--- src/rtl/fakeram_port_driver.sv ---
// Port driver for a single-port fake SRAM macro.
// After reset it can zero-fill the whole array. It then accepts read and
// write requests, drives the SRAM from registered outputs, and returns read
// data through a 4-entry response FIFO with valid/yumi handshaking.
module fakeram_port_driver #(
  parameter int els_p        = 512,
  parameter int width_p      = 64,
  parameter int addr_width_p = 9,
  parameter int init_zero_p  = 1
) (
  input  logic                    clk_i,
  input  logic                    reset_i,

  input  logic                    v_i,
  output logic                    ready_o,
  input  logic                    w_i,
  input  logic [addr_width_p-1:0] addr_i,
  input  logic [width_p-1:0]      data_i,
  input  logic [width_p-1:0]      mask_i,

  output logic                    v_o,
  output logic [width_p-1:0]      data_o,
  input  logic                    yumi_i,

  output logic                    init_done_o,

  output logic                    sram_ce_o,
  output logic                    sram_we_o,
  output logic [addr_width_p-1:0] sram_addr_o,
  output logic [width_p-1:0]      sram_wd_o,
  output logic [width_p-1:0]      sram_w_mask_o,
  input  logic [width_p-1:0]      sram_rd_i
);

  // The sweep counter relies on the array filling the whole address space.
  if (els_p != (1 << addr_width_p)) begin : g_bad_els
    $error("fakeram_port_driver: els_p must equal 2**addr_width_p");
  end

  typedef enum logic {S_INIT, S_RUN} state_e;

  localparam state_e RESET_STATE = (init_zero_p != 0) ? S_INIT : S_RUN;

  state_e                    state;
  logic [addr_width_p:0]     init_cnt;    // MSB set once every address has been written
  logic                      init_done_r;
  logic [2:0]                out_cnt;     // reads accepted but not yet consumed
  logic                      rd_pend1;    // read on the SRAM pins this cycle
  logic                      rd_pend2;    // sram_rd_i holds read data this cycle

  logic [1:0]                wr_ptr;
  logic [1:0]                rd_ptr;
  logic [2:0]                buf_cnt;
  logic [width_p-1:0]        buf_mem [4];

  logic                      accept;
  logic                      rd_accept;
  logic                      yumi_eff;

  // Credit-based acceptance: out_cnt counts in-flight plus buffered reads, so
  // the FIFO can never overflow and ready_o never depends on v_i/w_i.
  assign ready_o     = init_done_r & (out_cnt < 3'd4);
  assign accept      = v_i & ready_o;
  assign rd_accept   = accept & ~w_i;
  assign v_o         = (buf_cnt != 3'd0);
  assign yumi_eff    = yumi_i & v_o;
  assign data_o      = v_o ? buf_mem[rd_ptr] : '0;
  assign init_done_o = init_done_r;

  // Control FSM, registered SRAM drive, read pipeline and credit counter.
  always_ff @(posedge clk_i or posedge reset_i) begin
    if (reset_i) begin
      state         <= RESET_STATE;
      init_cnt      <= '0;
      init_done_r   <= 1'b0;
      out_cnt       <= '0;
      rd_pend1      <= 1'b0;
      rd_pend2      <= 1'b0;
      sram_ce_o     <= 1'b0;
      sram_we_o     <= 1'b0;
      sram_addr_o   <= '0;
      sram_wd_o     <= '0;
      sram_w_mask_o <= '0;
    end else begin
      sram_ce_o     <= 1'b0;
      sram_we_o     <= 1'b0;
      sram_addr_o   <= '0;
      sram_wd_o     <= '0;
      sram_w_mask_o <= '0;
      rd_pend1      <= 1'b0;
      rd_pend2      <= rd_pend1;

      case (state)
        S_INIT: begin
          if (init_cnt[addr_width_p]) begin
            state       <= S_RUN;
            init_done_r <= 1'b1;
          end else begin
            sram_ce_o     <= 1'b1;
            sram_we_o     <= 1'b1;
            sram_addr_o   <= init_cnt[addr_width_p-1:0];
            sram_wd_o     <= '0;
            sram_w_mask_o <= '1;
            init_cnt      <= init_cnt + 1'b1;
          end
        end
        S_RUN: begin
          init_done_r <= 1'b1;
          if (accept) begin
            sram_ce_o     <= 1'b1;
            sram_we_o     <= w_i;
            sram_addr_o   <= addr_i;
            sram_wd_o     <= w_i ? data_i : '0;
            sram_w_mask_o <= w_i ? mask_i : '0;
            rd_pend1      <= ~w_i;
          end
        end
        default: state <= RESET_STATE;
      endcase

      case ({rd_accept, yumi_eff})
        2'b10:   out_cnt <= out_cnt + 3'd1;
        2'b01:   out_cnt <= out_cnt - 3'd1;
        default: out_cnt <= out_cnt;
      endcase
    end
  end

  // Response FIFO pointers and occupancy; push and pop may coincide.
  always_ff @(posedge clk_i or posedge reset_i) begin
    if (reset_i) begin
      wr_ptr  <= '0;
      rd_ptr  <= '0;
      buf_cnt <= '0;
    end else begin
      if (rd_pend2) wr_ptr <= wr_ptr + 2'd1;
      if (yumi_eff) rd_ptr <= rd_ptr + 2'd1;
      case ({rd_pend2, yumi_eff})
        2'b10:   buf_cnt <= buf_cnt + 3'd1;
        2'b01:   buf_cnt <= buf_cnt - 3'd1;
        default: buf_cnt <= buf_cnt;
      endcase
    end
  end

  // Response FIFO storage; contents are only observed while v_o is high.
  always_ff @(posedge clk_i) begin
    if (rd_pend2) buf_mem[wr_ptr] <= sram_rd_i;
  end

endmodule

--- config.mk ---
export PLATFORM = asap7
export DESIGN_NAME = fakeram_port_driver
export DESIGN_NICKNAME = d
export VERILOG_FILES = /design/src/rtl/fakeram_port_driver.sv
export SDC_FILE = /design/constraint.sdc
export NUM_CORES = 1
export LEC_CHECK = 0
export ABC_AREA = 1
export BUFFER_PORTS_ARGS = -buffer_cell BUFx2_ASAP7_75t_R
export CORE_ASPECT_RATIO = 0.75
export CORE_UTILIZATION = 35
export CORNER = TC
export DETAILED_ROUTE_END_ITERATION = 10
export GPL_ROUTABILITY_DRIVEN = 0
export MAX_ROUTING_LAYER = M5
export PLACE_DENSITY = 0.68
export REMOVE_ABC_BUFFERS = 1
export SETUP_SLACK_MARGIN = 40.0
export SLEW_MARGIN = 20
export SYNTH_ARGS = -nofsm -noshare
export SYNTH_HDL_FRONTEND = slang
export SYNTH_SLANG_ARGS = --single-unit
--- constraint.sdc ---
# times in ps, capacitances in fF
create_clock -name clk_i -period 1660 [get_ports clk_i]
set_input_delay 332 -clock clk_i [delete_from_list [all_inputs] [get_ports clk_i]]
set_output_delay 332 -clock clk_i [all_outputs]
set_load 1 [all_outputs]
--- asap7_excerpts/config.mk ---
# Excerpt of asap7/config.mk
# The design's config.mk overrides what is set with ?=.
export DONT_USE_CELLS          = *x1p*_ASAP7* *xp*_ASAP7*
export DONT_USE_CELLS          += SDF* ICG*
export MIN_ROUTING_LAYER       ?= M2
export MIN_CLK_ROUTING_LAYER   ?= M4
export MAX_ROUTING_LAYER       ?= M7
--- asap7_excerpts/tech.lef ---
# Excerpt of asap7/lef/asap7_tech_1x_201209.lef
LAYER M1
  TYPE ROUTING ;
  DIRECTION VERTICAL ;
  PITCH 0.036 ;
  WIDTH 0.018 ;
END M1
LAYER M2
  TYPE ROUTING ;
  DIRECTION HORIZONTAL ;
  WIDTH 0.018 ;
  PITCH 0.045 0.036 ;
END M2
LAYER M3
  TYPE ROUTING ;
  DIRECTION VERTICAL ;
  PITCH 0.036 ;
  WIDTH 0.018 ;
END M3
LAYER M4
  TYPE ROUTING ;
  DIRECTION HORIZONTAL ;
  PITCH 0.048 ;
  WIDTH 0.024 ;
END M4
LAYER M5
  TYPE ROUTING ;
  DIRECTION VERTICAL ;
  PITCH 0.048 ;
  WIDTH 0.024 ;
END M5
LAYER M6
  TYPE ROUTING ;
  DIRECTION HORIZONTAL ;
  PITCH 0.064 ;
  WIDTH 0.032 ;
END M6
LAYER M7
  TYPE ROUTING ;
  DIRECTION VERTICAL ;
  PITCH 0.064 ;
  WIDTH 0.032 ;
  TYPE ROUTING ;
  DIRECTION VERTICAL ;
END M7
# Excerpt of asap7/lef/asap7sc7p5t_28_R_1x_220121a.lef
SITE asap7sc7p5t
  CLASS CORE ;
  SIZE 0.054 BY 0.270 ;
END asap7sc7p5t
--- asap7_excerpts/setRC.tcl ---
# Excerpt of asap7/setRC.tcl
# kohm/um and fF/um, for estimates until the routed wires are extracted.
set_layer_rc -layer M2 -resistance 4.62311E-02 -capacitance 1.84542E-01
set_layer_rc -layer M3 -resistance 3.63251E-02 -capacitance 1.53955E-01
set_layer_rc -layer M4 -resistance 2.03083E-02 -capacitance 1.89434E-01
set_layer_rc -layer M5 -resistance 1.93005E-02 -capacitance 1.71593E-01
set_layer_rc -layer M6 -resistance 1.18619E-02 -capacitance 1.76146E-01
set_layer_rc -layer M7 -resistance 1.25311E-02 -capacitance 1.47030E-01
set_wire_rc -signal -resistance 3.23151E-02 -capacitance 1.73323E-01
set_wire_rc -clock -resistance 5.13971E-02 -capacitance 1.44549E-01
--- asap7_excerpts/cells.lib ---
/* Excerpt of the cell library that the flow read, with its values unchanged. It holds, for a
   selection of cell families, the type with the most instances after synthesis of the first run.
   Some cells of the worst setup path after layout of the first run are included. Some of that
   path's arcs have their delay table, with only the index points near the path's slews and loads.
   Of an arc's conditions, only those that set its delay on the path are kept. All files have the
   units and conditions of the first. Everything else is left out. */
/* asap7/lib/NLDM/asap7sc7p5t_AO_RVT_TT_nldm_211120.lib.gz */
library (asap7sc7p5t_AO_RVT_TT_nldm_211120) {
  delay_model : table_lookup;
  capacitive_load_unit (1,ff);
  leakage_power_unit : "1pW";
  time_unit : "1ps";
  voltage_unit : "1V";
  input_threshold_pct_fall : 50;
  input_threshold_pct_rise : 50;
  nom_temperature : 25;
  nom_voltage : 0.7;
  output_threshold_pct_fall : 50;
  output_threshold_pct_rise : 50;
  slew_lower_threshold_pct_fall : 10;
  slew_lower_threshold_pct_rise : 10;
  slew_upper_threshold_pct_fall : 90;
  slew_upper_threshold_pct_rise : 90;
  operating_conditions (PVT_0P7V_25C) {
    process : 1;
    temperature : 25;
    voltage : 0.7;
  }
  lu_table_template (delay_template_7x7_x1) {
    variable_1 : input_net_transition;
    variable_2 : total_output_net_capacitance;
  }
  cell (AO21x1_ASAP7_75t_R) {
    area : 0.08748;
    leakage_power () {
      value : 121.333;
    }
    pin (Y) {
      direction : output;
      function : "(A1 * A2) + (B)";
      timing () {
        related_pin : "A1";
        timing_sense : positive_unate;
        timing_type : combinational;
        cell_rise (delay_template_7x7_x1) {
          index_1 ("160, 320");
          index_2 ("0.72, 1.44");
          values ( \
            "33.8529, 37.4959", \
            "41.1991, 45.2158" \
          );
        }
      }
      timing () {
        related_pin : "B";
        timing_sense : positive_unate;
        timing_type : combinational;
        when : "(!A1 * A2)";
        cell_rise (delay_template_7x7_x1) {
          index_1 ("5, 10, 20, 40");
          index_2 ("0.72, 1.44");
          values ( \
            "13.7514, 16.8361", \
            "15.5146, 18.6053", \
            "18.483, 21.5831", \
            "22.6296, 25.7789" \
          );
        }
      }
    }
    pin (A1) {
      direction : input;
      capacitance : 0.556025;
    }
    pin (A2) {
      direction : input;
      capacitance : 0.57002;
    }
    pin (B) {
      direction : input;
      capacitance : 0.570737;
    }
  }
}
/* asap7/lib/NLDM/asap7sc7p5t_INVBUF_RVT_TT_nldm_220122.lib.gz */
library (asap7sc7p5t_INVBUF_RVT_TT_nldm_211120) {
  lu_table_template (delay_template_7x7_x1) {
    variable_1 : input_net_transition;
    variable_2 : total_output_net_capacitance;
  }
  cell (BUFx2_ASAP7_75t_R) {
    area : 0.0729;
    pin (Y) {
      direction : output;
      function : "A";
      timing () {
        related_pin : "A";
        timing_sense : positive_unate;
        timing_type : combinational;
        cell_fall (delay_template_7x7_x1) {
          index_1 ("40, 80");
          index_2 ("1.44, 2.88, 5.76");
          values ( \
            "30.2713, 33.4216, 38.7057", \
            "39.1506, 42.5447, 48.1008" \
          );
        }
      }
    }
    pin (A) {
      direction : input;
      capacitance : 0.534279;
    }
  }
  cell (BUFx3_ASAP7_75t_R) {
    area : 0.08748;
    pin (Y) {
      direction : output;
      function : "A";
      timing () {
        related_pin : "A";
        timing_sense : positive_unate;
        timing_type : combinational;
        cell_rise (delay_template_7x7_x1) {
          index_1 ("80, 160, 320");
          index_2 ("46.08, 92.16");
          values ( \
            "93.3083, 154.336", \
            "103.187, 164.469", \
            "115.86, 176.886" \
          );
        }
      }
    }
    pin (A) {
      direction : input;
      capacitance : 0.62959;
    }
  }
  cell (INVx3_ASAP7_75t_R) {
    area : 0.0729;
    pin (Y) {
      direction : output;
      function : "!A";
      timing () {
        related_pin : "A";
        timing_sense : negative_unate;
        timing_type : combinational;
        cell_rise (delay_template_7x7_x1) {
          index_1 ("40, 80, 160");
          index_2 ("46.08, 92.16");
          values ( \
            "77.7937, 138.528", \
            "93.1157, 153.597", \
            "123.729, 184.515" \
          );
        }
      }
    }
    pin (A) {
      direction : input;
      capacitance : 1.76686;
    }
  }
}
/* asap7/lib/NLDM/asap7sc7p5t_SEQ_RVT_TT_nldm_220123.lib */
library (asap7sc7p5t_SEQ_RVT_TT_nldm_220123) {
  lu_table_template (delay_template_7x7) {
    variable_1 : input_net_transition;
    variable_2 : total_output_net_capacitance;
  }
  cell (DFFASRHQNx1_ASAP7_75t_R) {
    area : 0.37908;
    pin (QN) {
      direction : output;
      function : "IQN";
      timing () {
        related_pin : "CLK";
        timing_sense : non_unate;
        timing_type : rising_edge;
        cell_fall (delay_template_7x7) {
          index_1 ("5, 10, 20");
          index_2 ("2.88, 5.76, 11.52");
          values ( \
            "67.2161, 80.6453, 102.26", \
            "68.9454, 82.3745, 103.994", \
            "72.3062, 85.7377, 107.359" \
          );
        }
      }
    }
    pin (CLK) {
      direction : input;
      capacitance : 0.462899;
    }
    pin (D) {
      direction : input;
      capacitance : 0.561679;
    }
    pin (RESETN) {
      direction : input;
      capacitance : 0.73979;
    }
    pin (SETN) {
      direction : input;
      capacitance : 1.07945;
    }
    ff (IQN,IQNN) {
      clear : "!SETN";
      clocked_on : "CLK";
      next_state : "!D";
      preset : "!RESETN";
    }
  }
  cell (DFFHQNx1_ASAP7_75t_R) {
    area : 0.2916;
    leakage_power () {
      value : 229.737;
    }
    pin (QN) {
      direction : output;
      function : "IQN";
    }
    pin (CLK) {
      direction : input;
      capacitance : 0.474736;
    }
    pin (D) {
      direction : input;
      capacitance : 0.558822;
    }
    ff (IQN,IQNN) {
      clocked_on : "CLK";
      next_state : "!D";
    }
  }
}
/* asap7/lib/NLDM/asap7sc7p5t_SIMPLE_RVT_TT_nldm_211120.lib.gz */
library (asap7sc7p5t_SIMPLE_RVT_TT_nldm_211120) {
  cell (NOR2x1_ASAP7_75t_R) {
    area : 0.08748;
    leakage_power () {
      value : 82.0628;
    }
    pin (Y) {
      direction : output;
      function : "(!A * !B)";
    }
    pin (A) {
      direction : input;
      capacitance : 1.00136;
    }
    pin (B) {
      direction : input;
      capacitance : 1.01718;
    }
  }
}
Word level (Yosys, flattened, before mapping). Memory sizes are Yosys's and may differ from the RTL's. Index checks and enable logic that the tools add are counted. Widths: inputs -> output; s select.

Add/sub/neg operators: 7. Reductions and logical operators: 4. Bitwise logic cells: 7. Eq/ne operators: 5. Multiplexer cells: 27. Magnitude comparators: 1.

Operator list (number): $mux 64 (6); $pmux 64 s2 (2); $mux 9 (2); $pmux 9 s2 (1); $pmux 3 s2 (2); $add 10x1->10 const B (1); $mux 1 (10); $mux 10 (1); $add 3x1->3 const B (2); $pmux 1 s2 (3); $sub 3x1->3 const B (2); $add 2x1->2 const B (2); $and 1x1->1 (4); $eq 2x1->1 const B (2); $eq 2x2->1 const B (2); $reduce_bool 2->1 (2); $lt 3x3->1 const B (1); $not 1->1 (3); $reduce_bool 3->1 (1); $ne 2x2->1 const B (1); $reduce_and 2->1 (1).

Logic and storage cells: 67. Bits in writable memories: 256. Input port bits: 206. Flip-flop bits (word level): 163. Output and inout bits: 206. Memories: 1.

Memory list: buf_mem (depth 4, bits a word 64, rd ports 1, clocked after memory_dff 0, wr ports 1, RTL line 54) `logic [width_p-1:0] buf_mem [4];`.

Longest topological paths before layout. Gate-level depths: netlist of the first run.

Depth in word-level cells: 6. Gate-level depth with buffers: 8. Gate-level depth less buffers: 7.

Worst setup path before layout of the first run. Ideal clock, no wire load.

Path type: reg2out. Start point: reg buf_cnt[0]. End point: out data_o[10]. Cell stages (with the launch flop): 6. Slack: 1106.1 ps. Required time: 1328.0 ps. Buffers on the path: 2. Arrival: 221.9 ps. Cell sequence: DFFASRHQNx1 -> NAND2x2 -> NOR2x1 -> BUFx2 -> BUFx2 -> AOI21x1.

Longest elaborated chain between the ends: 2.

RTL lines: start: declaration (RTL line 53) `logic [2:0] buf_cnt;`; start signal: assignment (RTL line 139) `2'b10: buf_cnt <= buf_cnt + 3'd1;`; start signal: assignment (RTL line 140) `2'b01: buf_cnt <= buf_cnt - 3'd1;`; start signal: assignment (RTL line 141) `default: buf_cnt <= buf_cnt;`; $reduce_bool 3->1 (RTL line 65) `assign v_o = (buf_cnt != 3'd0);`; $mux 64 (RTL line 67) `assign data_o = v_o ? buf_mem[rd_ptr] : '0;`; end: declaration (RTL line 22) `output logic [width_p-1:0] data_o,`.

No other way between the ends.

Worst setup path in the final report of the first run.
Start point: reg rd_ptr[1]. End point: out data_o[15].

Longest elaborated chain between the ends: 2.

RTL lines: start: declaration (RTL line 52) `logic [1:0] rd_ptr;`; start signal: assignment (RTL line 137) `if (yumi_eff) rd_ptr <= rd_ptr + 2'd1;`; $mem_v2 4x64; $mux 64 (RTL line 67).

No other way between the ends.

Use of the excerpt's cells after synthesis of the first run.
Instances and area: AO21x1 (number 513, area of all instances 44.877 um^2); DFFHQNx1 (number 256, area of all instances 74.650 um^2); NOR2x1 (number 205, area of all instances 17.933 um^2); DFFASRHQNx1 (number 163, area of all instances 61.790 um^2); BUFx2 (number 92, area of all instances 6.707 um^2); BUFx3 (number 19, area of all instances 1.662 um^2); types not in the excerpt (26) (number 515, area of all instances 44.134 um^2); all cells (number 1763, area of all instances 251.753 um^2).

Cell delays on the worst setup path of the routed design of the first run. With extracted wires. A load is pins plus wire; the timer also models wire resistance, so a delay can differ from the table's value at that load.

Path type: reg2out. Launch clock arrival: 93.7 ps.

Arcs: DFFASRHQNx1 (arc CLK to QN, transitions rise to fall, wire delay to the input 0.0 ps, input slew 17.9 ps, output load 3.11 fF, cell delay 72.6 ps, output arrival 166.3 ps); INVx3 (arc A to Y, transitions fall to rise, wire delay to the input 0.2 ps, input slew 40.1 ps, output load 54.68 fF, cell delay 78.4 ps, output arrival 245.0 ps); BUFx3 (arc A to Y, transitions rise to rise, wire delay to the input 3.0 ps, input slew 182.1 ps, output load 46.26 fF, cell delay 97.2 ps, output arrival 345.2 ps); AO21x1 (arc A1 to Y, transitions rise to rise, wire delay to the input 18.4 ps, input slew 162.8 ps, output load 0.61 fF, cell delay 33.4 ps, output arrival 397.0 ps); AO21x1 (arc B to Y, transitions rise to rise, wire delay to the input 0.0 ps, input slew 12.9 ps, output load 1.00 fF, cell delay 17.6 ps, output arrival 414.6 ps); AOI21x1 (arc A2 to Y, transitions rise to fall, wire delay to the input 0.0 ps, input slew 14.5 ps, output load 1.09 fF, cell delay 11.0 ps, output arrival 425.7 ps); BUFx2 (arc A to Y, transitions fall to fall, wire delay to the input 0.2 ps, input slew 40.1 ps, output load 1.20 fF, cell delay 29.7 ps, output arrival 455.6 ps).

Arrival: 455.7 ps. Required time: 1328.0 ps. Slack: 872.3 ps.

==> run metrics, run 1 <==
status finished clean; post-synthesis sequential area ratio 54.2%; Post-synth top cells AO21x1 (513), DFFHQNx1 (256), NOR2x1 (205); DR iter-0 viols 396; required time worst endpoint 1328 ps; synthesis-to-finish area growth 19.3%; Worst VDD drop 1650 uV; Tot GR Track Use 10.8%; Hold Fails Final Rpt 0; combinational power share 33.7%; count of final setup violators 0; most frequent cell after synthesis AO21x1; Cell variety after synth 32; die area 832 um^2; fin crit share 47.5%; input/output buffers 411; Die W 33.0 um; WL M2 2250 um; DRT Pass-1 Iters 4; wire length per cell 2.39 um; Adder-Cell Fraction of Synth Area 0%; Fmax 1.27 GHz; reg2reg setup slack 1224 ps; Die Y 25.2 um; Reg clk slew, reported paths 18 ps; Clk Latency, worst-skew pair 95 ps; Compound-Gate Fraction of Synth Area 24.3%; Reg power frac 35.6%; routed vias/inst 6.94; Clock Path Buffers 3; Post-DP Area 286 um^2; max-cap viol count 0; htree depth 1; power consumption 0.763 mW; Std-Cell Rows 85; FF/Latch Area 136 um^2; Ports 412; area of the multi-input gates 97.0 um^2; Ys Warns 1; Crit Path Category reg -> out; Post-CTS Setup Inserts 0; Startpoint Class flop; most area-hungry cell type in the Yosys netlist DFFHQNx1; vias in the first global route 16235; Slew Viols, Final 0; Mapped Cells 1763; nets 2461; Tmin final 788 ps; CTS Root Cell BUFx8; Worst setup EP type primary output; flops & latches, synth 419; share of cells above drive strength 1 27.9%; cts hold-fix bufs 0; switching share of power 32.4%; clock sink total 419; Final ANT Viol Nets 0; largest net degree at the start of global routing 130; TritonCTS clock tree done; final instance area 300 um^2; Synth Flop Type DFFHQNx1; vias 17240; Initial Utilization 35.5%; xor/xnor cell area share of the yosys netlist 0.840%; Max-slew headroom 18.0%; post_cts resized 0; Worst Skew 9.12 ps; PwrDens 2540 nW/um^2; Leak 276 nW; Post-synth ARST share 38.9%; top layer reached by signal wires M5; Worst Tran Pin Value 262 ps; Synth area leaders DFFHQNx1 (30%), DFFASRHQNx1 (25%), AO21x1 (18%), NOR2x1 (7.1%), AOI21x1 (3.1%); WL M3 2710 um; area share of the largest cell type after synthesis 29.7%; M4 routed WL 514 um; Clock Power Share 30.7%; RSZ-0062 raised after global routing false; first-pass GRT wire length 9000 um; cts bufs inserted 23; core area 710 um^2; simple-gate area share of the yosys netlist 13.4%; n_diodes 0; P_int 0.516 mW; Worst Path Arrival 456 ps; Syn Std Cell Area 252 um^2; setup_tns 0 ps; fillers 3316; Post-Route WL 5930 um; Detail Placement HPWL 4010 um; residual DRC count 0; syn avg cell area 0.143 um^2; Hold WC Path Type reg -> reg; total gr overflow 0; Max FO, Critical Path 68; largest family of logic cells by synthesized area compound AO/OA/AOI/OAI gates; Psw 0.247 mW
## worst paths after layout
check                           from              to  cells after the start
hold / removal              rd_pend1        rd_pend2                      1
max in group asynchronous    reset_i     init_cnt[4]                      3
setup reg to reg            rd_pend2  buf_mem[2][39]                      6
hold reg to reg             rd_pend1        rd_pend2                      1
min in group asynchronous    reset_i   sram_wd_o[60]                      2
setup / recovery           rd_ptr[1]      data_o[15]                      6
## metal layers
metal	global-route usage (%)	vias to the layer above
M7	-	-
M6	-	0
M5	3.48	0
M4	2.29	399
M3	16.1	1030
M2	19.2	9286
M1	-	6525
## power by group through the flow
stage                     sequential (mW)  clock [mW]  combinational, mW
after floorplan                     0.296           0              0.179
after global placement              0.280           0              0.253
after detailed placement            0.280           0              0.255
after CTS                           0.272       0.238              0.255
after global routing                0.271       0.246              0.273
final                               0.271       0.234              0.258
## metrics by stage
step	setup WS (ps)	utilization, %	hold slack, ps	cells
floorplan	366	-	46.6	1798
global placement	975	40.3	48.6	2434
detailed placement	975	40.3	47.6	2434
CTS	870	41.8	42.6	2475
global route	847	42.3	43.8	2484
finish	872	42.3	42.8	2484
## cell families after synthesis
logic type | Yosys count
compound gates | 661
flops | 419
simple gates | 373
buf+inv | 296
xor+xnor | 13
other cells | 1
## registers in the layout, summed over array words and instances, names as in the netlist, 2 cells and up
signal and count:
wr_ptr 2, sram_addr_o 9, sram_wd_o 64, out_cnt 3, buf_mem 256, sram_w_mask_o 64, rd_ptr 2, buf_cnt 3
init_cnt 10
## worst max-delay path, cell delays in order (launching register included)
cell and delay (ps):
DFFASRHQNx1 73, INVx3 78, BUFx3 97, AO21x1 33, AO21x1 18, AOI21x1 11
BUFx2 30
## cells in the final DEF, fill, tap and decap left out, types with 2 or more instances in the layout
master	n
AO32x1	9
BUFx8	3
AND2x2	69
INVx3	3
TIEHIx1	163
XOR2x1	2
BUFx3	4
OA21x2	65
BUFx2	414
XNOR2x2	3
AOI21x1	66
DFFASRHQNx1	163
NAND3x1	5
DFFHQNx1	256
BUFx24	12
OAI21x1	7
NAND2x1	76
AO21x1	513
BUFx10	6
AND2x4	2
INVx4	6
BUFx4f	2
OR3x1	2
INVx1	162
INVx2	3
AND3x1	4
NOR2x1	205
BUFx6f	4
NAND2x2	3
BUFx16f	22
OR5x1	2
XOR2x2	8
## final cells by class
cell class | instances | area share [%]
Sequential cell | 419 | 45.4
Timing Repair Buffer | 432 | 11.8
Tap cell | 213 | 2.07
Clock buffer | 35 | 3.33
Multi-Input combinational cell | 1047 | 32.3
Clock inverter | 6 | 0.165
Tie cell | 163 | 2.37
Inverter | 169 | 2.54
No activity file was read; power rests on OpenSTA's default activity.
==> inputs of run 2 (changes only) <==
--- a/config.mk
+++ b/config.mk
@@ -13,7 +13,7 @@
 export DETAILED_ROUTE_END_ITERATION = 10
 export GPL_ROUTABILITY_DRIVEN = 0
 export MAX_ROUTING_LAYER = M5
-export PLACE_DENSITY = 0.68
+export PLACE_DENSITY = 0.7
 export REMOVE_ABC_BUFFERS = 1
 export SETUP_SLACK_MARGIN = 40.0
 export SLEW_MARGIN = 20
==> constraint.sdc (replaced) <==
# times in ps, capacitances in fF
create_clock -name clk_i -period 690 [get_ports clk_i]
set_input_delay 138 -clock clk_i [delete_from_list [all_inputs] [get_ports clk_i]]
set_output_delay 138 -clock clk_i [all_outputs]
set_load 1 [all_outputs]
==> run metrics, run 2 (synthesis results as in run 1) <==
status finished clean; Worst Skew 11.1 ps; count of final setup violators 0; Clk Latency, worst-skew pair 98 ps; Final Util 41.9%; Die W 33.0 um; Buf+Inv Stages, Crit Path 3; Worst Tran Pin Value 268 ps; Worst VDD drop 5780 uV; Max FO, Critical Path 62; Ports 412; RSZ-0062 raised after global routing false; cts hold-fix bufs 0; Fmax 1.83 GHz; Std-Cell Rows 85; power consumption 1.78 mW; Reg clk slew, reported paths 19 ps; Startpoint Class flop; Slowest-stage cell, CP INVx3; Slew Viols, Final 0; clock sink total 419; Leak 266 nW; most common cell after layout, fill and taps aside AO21x1; fin crit share 79.2%; hold path cells 1; DRT Pass-1 Iters 4; TritonCTS clock tree done; total gr overflow 0; Worst R2R Start rd_pend2; hold path start rd_pend1; vias 17327; Initial Utilization 35.5%; required time worst endpoint 552 ps; Post-CTS Setup Inserts 0; DR iter-0 viols 430; wire length per cell 2.37 um; Final ANT Viol Nets 0; largest net degree at the start of global routing 130; Register-to-Register Path Depth 6; Worst Path Arrival 408 ps; Clock Path Buffers 3; max-cap viol count 0; nets 2458; Critical Path Start rd_ptr[1]; CP Cell Sequence INVx3, BUFx3, AO21x1, AO21x1, AOI21x1, BUFx2; Top Registers buf_mem (256), sram_w_mask_o (64), sram_wd_o (64); input/output buffers 411; Worst setup EP type primary output; PwrDens 5990 nW/um^2; most frequent CP cell AO21x1; Tmin final 546 ps; routed vias/inst 6.98; synthesis-to-finish area growth 18.1%; Top delay family on crit path buffers and inverters; Post-Route WL 5870 um; Tot GR Track Use 10.8%; n_diodes 0; residual DRC count 0; core area 710 um^2; Detail Placement HPWL 3930 um; share of cells above drive strength 1 27.8%; cts bufs inserted 23; Die Y 25.2 um; max reg flops 256; die area 832 um^2; Max-slew headroom 16.1%; CTS Root Cell BUFx8; critical path depth in cells 6; Hold Fails Final Rpt 0; max incr delay on CP 77 ps; htree depth 1; first-pass GRT wire length 8960 um; Reg with most FFs buf_mem; Hold WC Path Type reg -> reg; most frequent cells in the layout AO21x1 (513), BUFx2 (415), DFFHQNx1 (256); vias in the first global route 16452; post_cts resized 0; Crit Path Category reg -> out
[run 2: cell count changes in the layout (fill, tap and decap cells not counted), sizes merged]
| cell | delta |
|---|---|
| CKINVDC | +1 |
| BUF | -4 |
[run 2: path summary, 6_finish.rpt]
check	end	slack, ps
max	data_o[8]	144
min	rd_pend2	41
max reg2reg	buf_mem[2][45]	328
min reg2reg	rd_pend2	41
max in group asynchronous	buf_cnt[0]	420
min in group asynchronous	sram_wd_o[32]	49
[run 2: where the power goes]
part / total [mW] / internal [mW] / switching [mW]
sequential: 0.653 / 0.644 / 0.00925
clock: 0.519 / 0.266 / 0.253
combinational: 0.609 / 0.278 / 0.331
total: 1.78 / 1.19 / 0.593
[run 2: layout make-up]
| class | instances | area, um^2 |
|---|---|---|
| inverters | 169 | 7.63 |
| flip-flops and latches | 419 | 136 |
| tie cells | 163 | 7.13 |
| fillers | 3321 | 413 |
| clock buffers | 34 | 8.63 |
| well taps | 213 | 6.21 |
| repair buffers | 429 | 33.3 |
| multi-input cells | 1047 | 97.0 |
| clock inverters | 7 | 0.904 |
[run 2: per-layer routing]
metal / track usage [%] / vias to the layer above / routed length (um)
M1: - / 6518 / -
M4: 2.90 / 410 / 563
M6: - / 0 / 0
M3: 16.0 / 1081 / 2700
M2: 18.5 / 9318 / 2170
M7: - / - / 0
M5: 3.30 / 0 / 430
[run 2: stage by stage]
step / hold slack, ps / worst slack, ps / TNS, ps / std cells / instance area, um^2
final: 41.2 / 144 / 0 / 2481 / 297
after global routing: 42.8 / 123 / 0 / 2481 / 297
after CTS: 39.8 / 140 / 0 / 2478 / 296
after detailed placement: 48.6 / 243 / 0 / 2437 / 287
after global placement: 47.6 / 245 / 0 / 2437 / 287
after floorplan: 46.6 / -410 / -26499 / 1798 / 248
